===== config.mk =====
export PLATFORM = ihp-sg13g2
export DESIGN_NAME = regfile_scoreboard
export DESIGN_NICKNAME = d
export VERILOG_FILES = /design/src/rtl/regfile_scoreboard.sv
export SDC_FILE = /design/constraint.sdc
export NUM_CORES = 2
export LEC_CHECK = 0
export BUFFER_PORTS_ARGS = -buffer_cell sg13g2_buf_2
export CAP_MARGIN = 10
export CORE_MARGIN = 25
export CORE_UTILIZATION = 49
export DETAILED_ROUTE_END_ITERATION = 12
export HOLD_SLACK_MARGIN = 0.12
export PLACE_DENSITY = 0.64
export REMOVE_ABC_BUFFERS = 1
export SYNTH_ARGS = -nofsm -noshare
export SYNTH_HDL_FRONTEND = slang
export SYNTH_SLANG_ARGS = --single-unit
export TNS_END_PERCENT = 100

===== constraint.sdc =====
create_clock -name clock -period 3.8 [get_ports clock]
set_input_delay 0.57 -clock clock [delete_from_list [all_inputs] [get_ports clock]]
set_output_delay 0.57 -clock clock [all_outputs]
set_load 0.05 [all_outputs]

===== src/rtl/regfile_scoreboard.sv =====
// General-purpose register file with NREAD combinational read ports, one write-back port
// with optional same-cycle bypass, and per-register pending-write counters for hazard detection.
module regfile_scoreboard #(
    parameter int DATA_W      = 32,
    parameter int ADDR_W      = 5,
    parameter int NREAD       = 2,
    parameter int CNT_W       = 2,
    parameter int BYPASS      = 1,
    parameter int RESET_INDEX = 1
) (
    input  logic                    clock,
    input  logic                    reset,
    input  logic [NREAD*ADDR_W-1:0] rd_addr,
    output logic [NREAD*DATA_W-1:0] rd_data,
    output logic [NREAD-1:0]        rd_busy,
    input  logic                    issue_valid,
    input  logic [ADDR_W-1:0]       issue_addr,
    output logic                    issue_ready,
    input  logic                    wb_valid,
    input  logic [ADDR_W-1:0]       wb_addr,
    input  logic [DATA_W-1:0]       wb_data,
    input  logic                    flush,
    output logic                    busy_any,
    output logic                    err_wb_idle
);

    localparam int DEPTH = 1 << ADDR_W;
    localparam logic [CNT_W-1:0] CNT_MAX = {CNT_W{1'b1}};

    logic [DATA_W-1:0] regs [DEPTH];
    logic [CNT_W-1:0]  cnt  [DEPTH];
    logic              accept;
    logic              err_next;

    assign issue_ready = (issue_addr == '0) || (cnt[issue_addr] != CNT_MAX);
    assign accept      = issue_valid && issue_ready;
    assign err_next    = wb_valid && (wb_addr != '0) && (cnt[wb_addr] == '0) && !flush;

    // NOTE: the array has architectural reset values, so it is reset explicitly; a plain
    // storage RAM would normally be left unreset so it can map onto memory macros.
    always_ff @(posedge clock) begin
        if (reset) begin
            for (int i = 0; i < DEPTH; i++)
                regs[i] <= (RESET_INDEX != 0) ? DATA_W'(i) : '0;
        end else if (wb_valid && (wb_addr != '0)) begin
            regs[wb_addr] <= wb_data;
        end
    end

    // Register 0 can never be claimed, so its counter is pinned at zero.
    always_ff @(posedge clock) begin
        cnt[0] <= '0;
        for (int r = 1; r < DEPTH; r++) begin
            if (reset || flush) begin
                cnt[r] <= '0;
            end else begin
                if (accept && (issue_addr == ADDR_W'(r)) &&
                    !(wb_valid && (wb_addr == ADDR_W'(r)) && (cnt[r] != '0)))
                    cnt[r] <= cnt[r] + CNT_W'(1);
                else if (!(accept && (issue_addr == ADDR_W'(r))) &&
                         wb_valid && (wb_addr == ADDR_W'(r)) && (cnt[r] != '0))
                    cnt[r] <= cnt[r] - CNT_W'(1);
            end
        end
    end

    always_ff @(posedge clock) begin
        if (reset) err_wb_idle <= 1'b0;
        else       err_wb_idle <= err_next;
    end

    always_comb begin
        logic [ADDR_W-1:0] a;
        logic              fwd;
        rd_data = '0;
        rd_busy = '0;
        for (int k = 0; k < NREAD; k++) begin
            a   = rd_addr[k*ADDR_W +: ADDR_W];
            fwd = (BYPASS != 0) && wb_valid && (wb_addr == a);
            if (a == '0)
                rd_data[k*DATA_W +: DATA_W] = '0;
            else if (fwd)
                rd_data[k*DATA_W +: DATA_W] = wb_data;
            else
                rd_data[k*DATA_W +: DATA_W] = regs[a];
            // The final outstanding write being forwarded this cycle clears the hazard.
            rd_busy[k] = (cnt[a] != '0) && !(fwd && (cnt[a] == CNT_W'(1)));
        end
    end

    always_comb begin
        busy_any = 1'b0;
        for (int r = 0; r < DEPTH; r++)
            busy_any = busy_any | (cnt[r] != '0);
    end

endmodule


==> run summary <==
total gr overflow: 0
ANT nets after route: 0
clock sinks: 1,055
RSZ-0062 raised after global routing: no
Yosys top cell area share: 41.9%
Area Overhead vs Synth: 12.5%
largest cells by area after synthesis: dfrbpq_1, mux4_1, o21ai_1, nand2_1, nand2b_1
diodes inserted: 0
routed len/inst: 37.0 um
syn avg cell area: 18.4 um^2
Final period util: 85.0%
max cap viols: 0
Hold Violations, Final: 0
ys flop type: dfrbpq_1
CP endpoint kind: primary output
Critical Path RT: 3.23 ns
routability cong.: 0.510
Die ar.: 305,000 um^2
vias after detailed routing: 54.5k
Synth area leader: dfrbpq_1
postcts setup bufs: 0
Syn. warnings: 1
cell count after synthesis: 6,713
post-synthesis sequential area ratio: 41.9%
Slew Viols, Final: 0
Final Core Density: 55.6%
Port Buf Inserts: 125
DRC violations left: 0
Site Rows: 132
post_cts resized: 0
IO Pins: 126
final setup margin: 0.569 ns
core area: 250,000 um^2
dpl ws: 0.496 ns
Tmin final: 3.23 ns
TritonCTS clock tree: done
DIE WIDTH: 552 um
worst-path maximum fanout: 8
setup tns final: 0 ns
clk_skew: 0.00827 ns
CTS Buf Count: 181
initial core utilization: 49.4%
area post-placement: 131,000 um^2
largest net degree at the start of global routing: 17
max-fanout violation count: 1
antenna violations before repair: 3
IR drop worst, VDD: 11.4 mV
initial drt markers: 3,662
GRT Overall Usage: 12.6%
FF+latch count, synth: 1,055
Worst setup SP type: primary input
share of post-route cells with drive strength above 1: 6.43%
number of global-route vias before repair: 54.5k
clk slew on worst S/H paths: 0.02 ns
clock root cell: buf_16
tap cells: 0
crit path DAT: 2.66 ns
final WL: 307 mm
synth unique cells: 38
DR pass1 iterations: 5
outcome: finished, violations left
WHS: 0.308 ns
Hold Path Class: flip-flop to flip-flop
P per Cell Area: 201 nW/um^2
insertion delay to the later sink of the worst-skew pair: 0.43 ns
Max Clk Rate: 309 MHz
Commonest cells post-synth: nand2_1, dfrbpq_1, o21ai_1, nand2b_1, mux4_1
height of the die: 552 um
Slew @ Worst Pin: 1.09 ns
Rel. slew slack: 56.6%
Cell Area, Synth: 123,000 um^2
vias per std cell: 6.57
cell area after layout: 139,000 um^2
global-route wire length before repair: 443 mm
failing checks: fanout limit
maximum root-to-sink buffer count: 4
Post-CTS Hold Buffers: 0
most frequent cell after synthesis: nand2_1
Worst Path Class, Setup: primary input to primary output
H-tree levels: 5
HPWL after detailed placement: 238 mm
Finish-stage setup viols: 0
nets@finish: 8,348
leakage power figure: 7710 nW
## final cells by class
cell class,count,area [um^2]
multi-input combinational,4788,61500
tie,1055,7660
fill,13300,111000
timing repair buffer,1163,9380
clock buffer,185,8390
sequential,1055,51700
inverter,47,259
clock inverter,1,5.44
## cells in the final DEF, fill, tap and decap left out, types with 46 or more instances in the layout
master,n
a21oi_1,193
a22oi_1,47
and2_1,59
buf_1,849
buf_16,185
buf_2,272
dfrbpq_1,1055
inv_1,46
mux2_1,286
mux4_1,588
nand2_1,1168
nand2b_1,912
nand3_1,52
nor2_1,122
nor3_1,136
o21ai_1,998
tiehi,1055
## worst max-delay path, cell delays in order
cell and delay [ns]:
buf_2 0.22, buf_4 0.23, buf_1 0.12, buf_2 0.17, buf_1 0.31, mux4_1 0.24, inv_1 0.04, mux4_1 0.19
o21ai_1 0.10, nand2_1 0.07, a21oi_1 0.17, buf_2 0.20
## flip-flops by register name, indices dropped and copies added, names as in the netlist
signal	flops
regs	992
cnt	62
err_wb_idle	1
## stage by stage
stage                     power, W  instances
after detailed placement    0.0173       8108
after global placement      0.0172       8108
after floorplan             0.0163       6945
after CTS                   0.0279       8294
final                       0.0279       8294
after global routing        0.0285       8294
## power by group
| group | switching [W] | internal (W) |
|---|---|---|
| sequential | 0.0000449 | 0.0150 |
| clock | 0.00366 | 0.00709 |
| combinational | 0.00102 | 0.00108 |
| total | 0.00472 | 0.0232 |
## final timing paths
check | from | to | slack, ns | cells past startpoint
setup reg to reg | cnt[24][1]$_DFFE_PP_ | cnt[19][1]$_DFFE_PP_ | 1.92 | 9
setup / recovery | rd_addr[0] | rd_data[7] | 0.57 | 12
hold reg to reg | regs[20][27]$_SDFFCE_PN0P_ | regs[20][27]$_SDFFCE_PN0P_ | 0.31 | 2
hold / removal | regs[20][27]$_SDFFCE_PN0P_ | regs[20][27]$_SDFFCE_PN0P_ | 0.31 | 2
## routing by layer
layer	global-route usage [%]	wire, um	up-vias
Metal5	0.00884	207	-
Metal4	0.420	13500	23
Metal3	21.5	143000	1661
Metal2	29.3	150000	25800
Metal1	-	-	27000
## cells by family after synthesis
kind of cell           synth area share (%)
XOR/XNOR                              0.364
AO/OA/AOI/OAI                          9.40
other                               0.00588
flip-flops                             41.9
multiplexers                           22.3
buffers and inverters                  8.32
AND/OR/NAND/NOR                        17.7
Power figures use the tool's default switching activity.
